[src/rtl/cpu_io_bridge.sv]
// Host-side endpoint for the core's 32-bit I/O port: output FIFO toward the host, single-word holding register toward the core.
// Optional build macro CPU_IO_BRIDGE_CHANGE_DETECT_EN: push on CPUOut value change instead of the CPUOutWe strobe.
module cpu_io_bridge #(
  parameter int          DEPTH    = 4,
  parameter logic [31:0] IN_RESET = 32'h0000_0000
) (
  input  logic        CLK,
  input  logic        ResetN,
  input  logic [31:0] CPUOut,
  input  logic        CPUOutWe,
  output logic [31:0] CPUIn,
  input  logic        CPUInRe,
  output logic [31:0] OutData,
  output logic        OutValid,
  input  logic        OutReady,
  input  logic [31:0] InData,
  input  logic        InValid,
  output logic        InReady,
  output logic        InFull,
  output logic        Overflow
);
  localparam int PW = $clog2(DEPTH);
  localparam int CW = PW + 1;

  typedef enum logic {S_EMPTY = 1'b0, S_FULL = 1'b1} in_st_e;

  logic [31:0]   mem_q [DEPTH];
  logic [PW-1:0] wr_ptr_q, wr_ptr_d, rd_ptr_q, rd_ptr_d;
  logic [CW-1:0] cnt_q, cnt_d;
  logic          ovf_q, ovf_d;
  logic          push, pop, push_ok, fifo_full, fifo_empty;
  in_st_e        st_q, st_d;
  logic [31:0]   cpu_in_q, cpu_in_d;

`ifdef CPU_IO_BRIDGE_CHANGE_DETECT_EN
  logic [31:0] prev_q;
  logic        unused_we;
  assign unused_we = CPUOutWe;
  assign push      = (CPUOut != prev_q);

  always_ff @(posedge CLK or negedge ResetN) begin
    if (!ResetN) prev_q <= '0;
    else         prev_q <= CPUOut;
  end
`else
  assign push = CPUOutWe;
`endif

  assign fifo_full  = (cnt_q == CW'(DEPTH));
  assign fifo_empty = (cnt_q == '0);
  assign pop        = !fifo_empty && OutReady;
  // A push into a full FIFO is legal only when the head leaves in the same cycle.
  assign push_ok    = push && (!fifo_full || pop);

  always_comb begin
    wr_ptr_d = wr_ptr_q;
    rd_ptr_d = rd_ptr_q;
    cnt_d    = cnt_q;
    ovf_d    = ovf_q;
    if (push_ok) wr_ptr_d = wr_ptr_q + 1'b1;
    if (pop)     rd_ptr_d = rd_ptr_q + 1'b1;
    if (push_ok && !pop)      cnt_d = cnt_q + 1'b1;
    else if (!push_ok && pop) cnt_d = cnt_q - 1'b1;
    if (push && !push_ok) ovf_d = 1'b1;
  end

  always_ff @(posedge CLK or negedge ResetN) begin
    if (!ResetN) begin
      wr_ptr_q <= '0;
      rd_ptr_q <= '0;
      cnt_q    <= '0;
      ovf_q    <= 1'b0;
    end else begin
      wr_ptr_q <= wr_ptr_d;
      rd_ptr_q <= rd_ptr_d;
      cnt_q    <= cnt_d;
      ovf_q    <= ovf_d;
    end
  end

  // Storage is deliberately left unreset; the empty flag masks it.
  always_ff @(posedge CLK) begin
    if (push_ok) mem_q[wr_ptr_q] <= CPUOut;
  end

  assign OutValid = !fifo_empty;
  assign OutData  = fifo_empty ? '0 : mem_q[rd_ptr_q];
  assign Overflow = ovf_q;

  always_comb begin
    st_d     = st_q;
    cpu_in_d = cpu_in_q;
    case (st_q)
      S_EMPTY: if (InValid) begin
        st_d     = S_FULL;
        cpu_in_d = InData;
      end
      S_FULL:  if (CPUInRe) st_d = S_EMPTY;
      default: st_d = S_EMPTY;
    endcase
  end

  always_ff @(posedge CLK or negedge ResetN) begin
    if (!ResetN) begin
      st_q     <= S_EMPTY;
      cpu_in_q <= IN_RESET;
    end else begin
      st_q     <= st_d;
      cpu_in_q <= cpu_in_d;
    end
  end

  assign CPUIn   = cpu_in_q;
  assign InReady = (st_q == S_EMPTY);
  assign InFull  = (st_q == S_FULL);
endmodule

[config.mk]
export PLATFORM = ihp-sg13g2
export DESIGN_NAME = cpu_io_bridge
export DESIGN_NICKNAME = d
export VERILOG_FILES = /design/src/rtl/cpu_io_bridge.sv
export SDC_FILE = /design/constraint.sdc
export NUM_CORES = 1
export LEC_CHECK = 0
export BUFFER_PORTS_ARGS = -buffer_cell sg13g2_buf_2
export CAP_MARGIN = 20
export CORE_MARGIN = 30
export CORE_UTILIZATION = 40
export CTS_CLUSTER_SIZE = 4
export DETAILED_ROUTE_END_ITERATION = 7
export PLACE_DENSITY = 0.67
export SLEW_MARGIN = 20
export SYNTH_ARGS = -nofsm -noshare
export SYNTH_HDL_FRONTEND = slang
export SYNTH_SLANG_ARGS = --single-unit
[constraint.sdc]
create_clock -name CLK -period 1.2 [get_ports CLK]
set_clock_uncertainty 0.05 [all_clocks]
set_input_delay 0.24 -clock CLK [delete_from_list [all_inputs] [get_ports CLK]]
set_output_delay 0.24 -clock CLK [all_outputs]
set_load 0.05 [all_outputs]
==> results of run 1 <==
[Yosys cell counts (all sizes together), types with 2 or more instances]
cell type | instances | share of area
dfrbpq | 169 | 0.61
mux2 | 160 | 0.21
nor2b | 37 | 0.025
buf | 36 | 0.037
mux4 | 32 | 0.089
nand2 | 6 | 0.0032
nor2 | 5 | 0.0029
nand2b | 4 | 0.0027
nand3 | 4 | 0.0027
nor3 | 4 | 0.0037
a21oi | 3 | 0.0020
inv | 3 | 0.0012
xor2 | 3 | 0.0032
and2 | 2 | 0.0013
xnor2 | 2 | 0.0021
[registers in the layout (all words and copies together), names as in the netlist]
| register | count |
|---|---|
| wr_ptr_q | 2 |
| CPUIn | 32 |
| rd_ptr_q | 2 |
| mem_q | 128 |
| InFull | 1 |
| cnt_q | 3 |
| Overflow | 1 |
[cell families (layout without fill, tap and decap cells)]
group / Yosys count / count (layout)
buffers and inverters: 39 / 325
and+or+nand+nor: 65 / 65
muxes: 192 / 192
DFF: 169 / 169
other: 1 / 128
AOI/OAI and AO/OA: 6 / 6
xor gates and xnor gates: 5 / 5
[worst register-to-register path, delay by kind of cell, from the launching register on]
family | cells | stage delay, ns
simple gates | 3 | 0.36
buf+inv | 3 | 0.29
flops | 1 | 0.19
mux | 1 | 0.14
[worst min-delay path by stage]
| stage | from | to | slack [ns] | cells past startpoint |
|---|---|---|---|---|
| 2_1_floorplan | wr_ptr_q[1] | wr_ptr_q[1] | 0.23 | 1 |
| 3_3_place_gp | Overflow | Overflow | 0.23 | 1 |
| 3_5_place_dp | Overflow | Overflow | 0.23 | 1 |
| 4_1_cts | CPUOut[0] | mem_q[0][0] | 0.002 | 2 |
| 5_1_grt | CPUOut[0] | mem_q[0][0] | 0.0007 | 2 |
| 6_report | CPUOut[25] | mem_q[1][25] | 0.04 | 2 |
[power by group through the flow]
stage          combinational (mW)  clock (mW)  sequential (mW)
2_1_floorplan                6.94           0             12.1
3_3_place_gp                 9.98           0             11.9
3_5_place_dp                 10.1           0             12.0
4_1_cts                      11.8        5.88             12.0
5_1_grt                      12.9        6.13             12.2
6_report                     12.2        5.79             12.0
[area by class of cell]
| class | instances | area [sq um] |
|---|---|---|
| clock buffer | 49 | 1500 |
| timing repair buffer | 264 | 4020 |
| sequential | 169 | 8290 |
| fill | 1569 | 13600 |
| clock inverter | 9 | 49.0 |
| multi-input combinational | 268 | 4990 |
| inverter | 3 | 29.0 |
| tie | 128 | 929 |
[metal layers]
layer   vias to the layer above  track usage
Metal4                        0            0
Metal5                        -            0
Metal1                     2589            -
Metal3                       24        0.101
Metal2                     2178        0.147
[per-stage QoR]
| step | setup WS [ns] | cells | setup TNS, ns | hold slack [ns] |
|---|---|---|---|---|
| 2_1_floorplan | -0.0473 | 604 | -1.15 | 0.234 |
| 3_3_place_gp | -0.00808 | 778 | -0.0415 | 0.226 |
| 3_5_place_dp | -0.0362 | 778 | -0.464 | 0.228 |
| 4_1_cts | -0.304 | 878 | -9.88 | 0.00158 |
| 5_1_grt | -0.342 | 890 | -10.56 | 0.000721 |
| 6_report | -0.295 | 890 | -8.14 | 0.0354 |
[what timing repair did]
item                                    in CTS  in global routing
endpoints found under the hold margin       35                  5
resized for setup                           82                 27
setup buffers                                8                  9
hold buffers                                34                  4
pin swaps                                    2                  3
endpoints found under the setup margin      35                142
==> impl_metrics.csv, run 1 <==
group,metric,value,unit
clock_tree,clk_transition_reported_paths,0.03,ns
critical_path,critical_path.endpoint_type,"primary output",
drt,drt_pre_antenna_iters,4,
drt,total_wirelength_of_the_detailed_routed_design,27.4,mm
synthesis,compound_gate_portion_of_the_synthesized_area,0.00438,
finish,antenna_cells_inserted,0,
critical_path,reg2reg_setup_slack,0.04,ns
synthesis,proportion_of_synthesized_area_in_mux_cells,0.302,
synthesis,ys_ff_latch,169,
timing,setup_repair_after_global_routing_missed_its_margin,"true",
finish,final_cell_mix,"sg13g2_dfrbpq_1 (165), sg13g2_mux2_1 (160), sg13g2_tiehi (128), sg13g2_buf_2 (113), sg13g2_buf_8 (93)",
floorplan,fp-row-count,48,
clock_tree,clock-sinks,169,
timing,drv_slew,0,
drt,detail_route.vias_per_cell,5.38,
synthesis,syn_area_per_cell,28.6,sq um
power,share_comb_of_total_power,0.407,
power,vdd_drop_max,26.8,mV
clock_tree,total_cts_buffers,49,
drt,top_signal_layer_used,"Metal4",
power,power.leakage,1060,nW
global_route,grt_pass1_wl,41.8,mm
timing,finalWorstPathRequiredPeriod,1.50,ns
critical_path,worst-path-stages,5,
run_status,failed_checks,"max-fanout violations, negative setup slack",
clock_tree,cts_tree,"done",
finish,layout-area-overhead-vs-synth,45.0,%
clock_tree,cts_root_buffer,"sg13g2_buf_8",
timing,timing_hold_violations_final,0,
place,placer_congestion_estimate,0.556,
critical_path,slowest_delay,0.20,ns
drt,routed-via-count,4791,
critical_path,r2r_start,"cnt_q[2]",
critical_path,timing.critical_path.slowest_stage_cell,"sg13g2_mux4_1",
power,power-per-cell-area,1510,mW/mm^2
synthesis,dominant_combinational_cell_family_by_area_after_synthesis,"multiplexers",
finish,layout.cells.most_common,"sg13g2_dfrbpq_1",
floorplan,ios,138,
critical_path,timing.reg2reg.worst_path_depth,7,
synthesis,ys_seq_area_frac,0.606,
synthesis,ys.flop_type,"sg13g2_dfrbpq_1",
critical_path,worst-setup-path-type,"register to primary output",
critical_path,cp_common_cell,"sg13g2_buf_8",
place,io_buffers,137,
synthesis,yosysWarnings,1,
global_route,grt_pass1_vias,5674,
drt,drt_iter0_markers,156,
timing,max_fanout_violation_count,1,
timing,tightest_slew,0.226,ns
critical_path,critical_path_required,0.91,ns
floorplan,core_region_area,0.0334,sq mm
synthesis,yosys.area_share.xor_xnor,0.00531,
power,clkPwrFrac,0.193,
drt,route.metal3.wl,12.3,mm
synthesis,netlist-cell-type-count,28,
critical_path,path_max_fanout,8,
run_status,result_of_the_run,"finished with violations",
synthesis,synthCells,477,
critical_path,cp_startpoint_kind,"register",
finish,post_route_cells_drive_above_1_share,0.327,
critical_path,critical_path.cell_chain,"buf_8 -> buf_2 -> mux4_1 -> nor2b_2 -> buf_8",
floorplan,floorplan.die.width,245,microns
worst_hold_path,holdCritPathClass,"input port to register",
timing,finalWorstSetupSlack,-0.295,ns
job,cap_viol_max_count,0,
drt,drt.antenna.violating_nets,0,
place,post_dp_cell_area,0.0166,sq mm
global_route,grtUsageTotal,0.0609,
synthesis,area_fraction_in_and_or_nand_and_nor_cells_after_synthesis,0.0442,
critical_path,worst-endpoint-arrival,1.21,ns
clock_tree,cts_htree_levels,5,
power,power.share.switching,0.260,
drt,route.detailed.wl_per_inst,30.8,microns
timing,setup-violations-final,33,
power,intPower,22.2,mW
drt,drc_violations,0,
global_route,antenna_found_initial,0,
floorplan,start_util,0.408,
power,power_frac_seq,0.399,
floorplan,fp.dieArea,0.0599,sq mm
power,p_total,30.0,mW
critical_path,worst-path-buf-inv,3,
floorplan,num_tap_cells,0,
global_route,pin_count_of_the_biggest_net_entering_global_routing,17,
place,post-dp-hpwl,20.8,mm
power,p_switching,7.78,mW
critical_path,top_cell_family_by_delay_on_the_critical_path,"buffers and inverters",
drt,metal2_length,15.0,mm
finish,final_design_area_no_fill,0.0198,sq mm
critical_path,crit_path_end,"OutData[16]",
clock_tree,clkLatencyLatePin,0.37,ns
timing,final_min_period_over_clock_period,1.25,
drt,wl_metal4,60,microns
clock_tree,clock_tree.buffer_depth,3,
finish,final_nets,953,
critical_path,crit-reg2reg-capture,"mem_q[0][18]",
finish,fin_util,0.592,
floorplan,die_height,245,microns
critical_path,timing.critical_path.from,"rd_ptr_q[0]",
timing,fmax,669,MHz
synthesis,synthesis.area,0.0137,sq mm
global_route,global_route.overflow_total,0,
timing,relSlewSlack,0.910,
(Power assumes the default switching activity.)
==> run 2: changes to the inputs <==
- CORE_UTILIZATION: 40 -> 50
- PLACE_DENSITY: 0.67 -> 0.8
==> impl_metrics.csv, run 2 (same netlist as run 1, synthesis figures left out) <==
group,metric,value,unit
clock_tree,cts_root_buffer,"sg13g2_buf_8",
critical_path,critical_path.cell_chain,"buf_8 -> buf_8 -> mux4_1 -> nor2b_2 -> buf_8",
drt,routed-via-count,4756,
critical_path,worst-path-buf-inv,3,
power,vdd_drop_max,16.5,mV
place,placer_congestion_estimate,0.543,
power,power-per-cell-area,1550,mW/mm^2
finish,antenna_cells_inserted,0,
floorplan,core_region_area,0.0268,sq mm
finish,max_flop_register,"mem_q",
finish,final_nets,920,
critical_path,worst-setup-path-type,"register to primary output",
clock_tree,clkLatencyLatePin,0.37,ns
worst_hold_path,holdCritPathClass,"input port to register",
critical_path,slowest_delay,0.25,ns
place,io_buffers,137,
finish,fin_util,0.716,
global_route,global_route.overflow_total,0,
power,power.leakage,678,nW
run_status,result_of_the_run,"finished with violations",
global_route,antenna_found_initial,0,
critical_path,worst-endpoint-arrival,1.23,ns
drt,route.detailed.wl_per_inst,32.5,microns
global_route,grt_pass1_wl,41.8,mm
drt,drt_pre_antenna_iters,4,
floorplan,die_height,225,microns
clock_tree,clk_transition_reported_paths,0.03,ns
worst_hold_path,hold_start,"InData[31]",
timing,setup-violations-final,37,
floorplan,start_util,0.510,
critical_path,timing.reg2reg.worst_path_depth,6,
clock_tree,cts_htree_levels,5,
critical_path,r2r_start,"cnt_q[2]",
finish,post_route_cells_drive_above_1_share,0.326,
place,placement.setup.worst_slack,-0.0106,ns
finish,final_cell_mix,"sg13g2_dfrbpq_1 (167), sg13g2_mux2_1 (160), sg13g2_tiehi (128), sg13g2_buf_2 (114), sg13g2_buf_8 (97)",
timing,fmax,658,MHz
floorplan,ios,138,
global_route,grtUsageTotal,0.0729,
critical_path,timing.critical_path.slowest_stage_cell,"sg13g2_mux4_1",
place,post-dp-hpwl,20.6,mm
critical_path,critical_path.endpoint_type,"primary output",
drt,detail_route.vias_per_cell,5.55,
job,cap_viol_max_count,0,
global_route,pin_count_of_the_biggest_net_entering_global_routing,17,
floorplan,num_tap_cells,0,
timing,max_fanout_violation_count,1,
critical_path,crit-reg2reg-capture,"mem_q[0][16]",
finish,layout-area-overhead-vs-synth,40.2,%
run_status,failed_checks,"max-fanout violations, negative setup slack",
timing,relSlewSlack,0.898,
finish,largest_register_ffs,128,
timing,tightest_slew,0.256,ns
drt,drt_iter0_markers,174,
drt,total_wirelength_of_the_detailed_routed_design,27.9,mm
floorplan,fp.dieArea,0.0508,sq mm
timing,drv_slew,0,
timing,finalWorstSetupSlack,-0.320,ns
finish,final_design_area_no_fill,0.0192,sq mm
timing,setup_repair_after_global_routing_missed_its_margin,"true",
drt,drt.antenna.violating_nets,0,
timing,final_min_period_over_clock_period,1.27,
timing,timing_hold_violations_final,0,
floorplan,fp-row-count,43,
clock_tree,clock-sinks,169,
power,p_total,29.8,mW
critical_path,reg2reg_setup_slack,-0.01,ns
worst_hold_path,hold-path-cell-count,2,
place,post_dp_cell_area,0.0166,sq mm
clock_tree,total_cts_buffers,49,
critical_path,cp_common_cell,"sg13g2_buf_8",
global_route,grt_pass1_vias,5527,
timing,totalNegativeSetupSlack,-8.53,ns
worst_hold_path,hold-path-endpoint,"CPUIn[31]",
critical_path,path_max_fanout,5,
drt,drc_violations,0,
timing,finalWorstPathRequiredPeriod,1.52,ns
critical_path,top_cell_family_by_delay_on_the_critical_path,"buffers and inverters",
clock_tree,cts_tree,"done",
critical_path,critical_path_required,0.91,ns
clock_tree,clock_tree.buffer_depth,3,
floorplan,floorplan.die.width,225,microns
critical_path,cp_startpoint_kind,"register",
finish,layout.cells.most_common,"sg13g2_dfrbpq_1",
==> run 2: where the power goes <==
group | switching, mW | internal (mW)
sequential | 0.935 | 11.1
combinational | 5.05 | 6.93
clock | 1.82 | 3.97
total | 7.81 | 22.0
==> run 2: stage by stage <==
stage,instances,hold slack [ns]
after floorplan,604,0.234
after global placement,769,0.227
after detailed placement,769,0.236
after CTS,854,0.000309
after global routing,857,0.000199
final,857,0.0148
==> run 2: layout make-up <==
cell class | instances | area, sq um
flip-flops and latches | 169 | 8280
fillers | 1036 | 7600
multi-input cells | 268 | 4990
tie cells | 128 | 929
inverters | 3 | 16.3
repair buffers | 231 | 3390
clock inverters | 9 | 49.0
clock buffers | 49 | 1500
==> run 2: worst max path at each step <==
stage                               to  cells past startpoint   startpoint
after floorplan            OutData[22]                      4  rd_ptr_q[0]
after global placement     mem_q[1][0]                      7     CPUOutWe
after detailed placement  mem_q[0][16]                      6     cnt_q[2]
after CTS                  OutData[26]                      5  rd_ptr_q[0]
after global routing       OutData[26]                      5  rd_ptr_q[0]
final                      OutData[31]                      5  rd_ptr_q[0]
==> run 2: metal layers <==
layer   vias up  GRT usage  routed length (microns)
Metal1     2519          -                        -
Metal2     2189      0.190                    16200
Metal3       48      0.110                    11400
Metal4        0          0                      254
Metal5        -          0                        0
==> run 2: what timing repair did <==
action	in CTS	in global routing
setup buffers	4	1
endpoints found under the hold margin	23	2
endpoints found under the setup margin	37	113
hold buffers	23	2
resized for setup	75	5
==> run 3: changes to the inputs <==
--- a/config.mk
+++ b/config.mk
@@ -13,3 +13,3 @@
 export DETAILED_ROUTE_END_ITERATION = 7
-export PLACE_DENSITY = 0.8
+export PLACE_DENSITY_LB_ADDON = 0.15
 export SLEW_MARGIN = 20
==> constraint.sdc (replaced) <==
create_clock -name CLK -period 1.2 [get_ports CLK]
set_clock_uncertainty 0.05 [all_clocks]
set_input_delay 0.18 -clock CLK [delete_from_list [all_inputs] [get_ports CLK]]
set_output_delay 0.18 -clock CLK [all_outputs]
set_load 0.05 [all_outputs]
==> impl_metrics.csv, run 3 (same netlist as run 1, synthesis figures left out) <==
group,metric,value,unit
job,cap_viol_max_count,0,
finish,layout.cells.most_common,"sg13g2_dfrbpq_1",
clock_tree,clock_tree.buffer_depth,3,
critical_path,timing.critical_path.from,"rd_ptr_q[0]",
drt,drc_violations,0,
floorplan,fp-row-count,43,
place,placement.setup.worst_slack,-0.0266,ns
place,io_buffers,137,
timing,setup_repair_after_global_routing_missed_its_margin,"true",
critical_path,cp_startpoint_kind,"register",
clock_tree,cts_root_buffer,"sg13g2_buf_8",
floorplan,floorplan.die.width,225,microns
worst_hold_path,hold_start,"OutReady",
global_route,groute.layer.metal2.usage,0.177,
timing,timing_hold_violations_final,0,
worst_hold_path,holdCritPathClass,"input port to register",
finish,final_cell_mix,"sg13g2_dfrbpq_1 (166), sg13g2_mux2_1 (160), sg13g2_tiehi (128), sg13g2_buf_2 (112), sg13g2_buf_8 (92)",
clock_tree,clkLatencyLatePin,0.37,ns
global_route,grt_pass1_vias,5663,
finish,final_cells,909,
critical_path,worst-setup-path-type,"register to primary output",
global_route,grt_use_metal4,0,
critical_path,path_max_fanout,6,
finish,final_nets,972,
critical_path,worst-endpoint-arrival,1.20,ns
timing,finalWorstPathRequiredPeriod,1.43,ns
place,post-dp-hpwl,19.1,mm
drt,route.detailed.wl_per_inst,29.6,microns
global_route,global_route.overflow_total,0,
timing,setup-violations-final,33,
global_route,busiest_layer,"Metal2",
run_status,result_of_the_run,"finished with violations",
timing,finalWorstSetupSlack,-0.228,ns
floorplan,num_tap_cells,0,
clock_tree,cts_htree_levels,5,
finish,fillers,988,
drt,drt_pre_antenna_iters,4,
clock_tree,total_cts_buffers,49,
floorplan,die_height,225,microns
timing,max_fanout_violation_count,1,
place,post_dp_cell_area,0.0164,sq mm
clock_tree,clk_transition_reported_paths,0.03,ns
global_route,grtUsageTotal,0.0715,
floorplan,ios,138,
place,placer_congestion_estimate,0.572,
floorplan,core_region_area,0.0268,sq mm
drt,detail_route.vias_per_cell,5.30,
power,power-per-cell-area,1500,mW/mm^2
timing,fmax,700,MHz
global_route,groute.layer.metal3.usage,0.116,
finish,layout-area-overhead-vs-synth,45.9,%
drt,drt_iter0_markers,145,
global_route,pin_count_of_the_biggest_net_entering_global_routing,17,
critical_path,critical_path_required,0.97,ns
finish,antenna_cells_inserted,0,
place,numPlacedInstances,774,
power,vdd_drop_max,13.4,mV
timing,tightest_slew,0.237,ns
floorplan,start_util,0.510,
run_status,failed_checks,"max-fanout violations, negative setup slack",
timing,relSlewSlack,0.906,
timing,drv_slew,0,
floorplan,fp.dieArea,0.0508,sq mm
finish,final_design_area_no_fill,0.0199,sq mm
timing,final_min_period_over_clock_period,1.19,
critical_path,critical_path.endpoint_type,"primary output",
drt,drt.antenna.violating_nets,0,
clock_tree,clock-sinks,169,
clock_tree,cts_tree,"done",
critical_path,r2r_start,"cnt_q[1]",
finish,fin_util,0.745,
drt,total_wirelength_of_the_detailed_routed_design,26.9,mm
power,p_total,29.9,mW
finish,max_flop_register,"mem_q",
drt,routed-via-count,4822,
finish,largest_register_ffs,128,
power,power.leakage,648,nW
finish,post_route_cells_drive_above_1_share,0.307,
global_route,antenna_found_initial,0,
global_route,grt_pass1_wl,41.3,mm
-- run 3: final cells by class --
cell class                 count  area (sq um)  share of cell area
inverter                       3          29.0             0.00146
tie                          128           929              0.0466
clock inverter                 9          49.0             0.00246
timing repair buffer         283          4150               0.208
sequential                   169          8280               0.416
multi-input combinational    268          4990               0.250
clock buffer                  49          1500              0.0755
-- run 3: metal layers --
layer   wire (microns)  part of all wire
Metal5               0                 0
Metal4             121            0.0045
Metal3           11800              0.44
Metal2           15000              0.56
-- run 3: final timing paths --
kind,to,slack (ns),depth (start not counted)
worst min-delay path,rd_ptr_q[1],0.07,4
min in group asynchronous,CPUIn[14],0.35,2
worst max-delay path,OutData[2],-0.23,5
worst min register to register,Overflow,0.24,1
worst max register to register,mem_q[0][13],0.04,6
max in group asynchronous,Overflow,0.45,3
-- run 3: stage by stage --
| stage | setup TNS (ns) | hold slack [ns] |
|---|---|---|
| final | -6.71 | 0.0654 |
| after global routing | -9.23 | 0.0631 |
| after CTS | -8.09 | 0.0293 |
| after detailed placement | -0.0685 | 0.237 |
| after global placement | -0.000604 | 0.226 |
| after floorplan | 0 | 0.227 |
-- run 3: power by group --
part | total (mW) | internal, mW | switching, mW
sequential | 12.0 | 11.1 | 0.904
combinational | 12.2 | 7.15 | 5.01
clock | 5.80 | 3.97 | 1.83
total | 29.9 | 22.2 | 7.74
-- run 3: what timing repair did --
action                     in CTS  in global routing
setup endpoints to repair      33                 95
resized for setup              94                 11
hold endpoints to repair      162                  0
hold buffers                   66                  0
setup buffers                   7                  4
pin swaps                       1                  2
-- run 3: critical path, cell delays in order (launching register included) --
cell and delay (ns):
sg13g2_dfrbpq_2 0.20, sg13g2_buf_8 0.10, sg13g2_buf_16 0.09, sg13g2_mux4_1 0.25, sg13g2_nor2b_2 0.11, sg13g2_buf_8 0.09
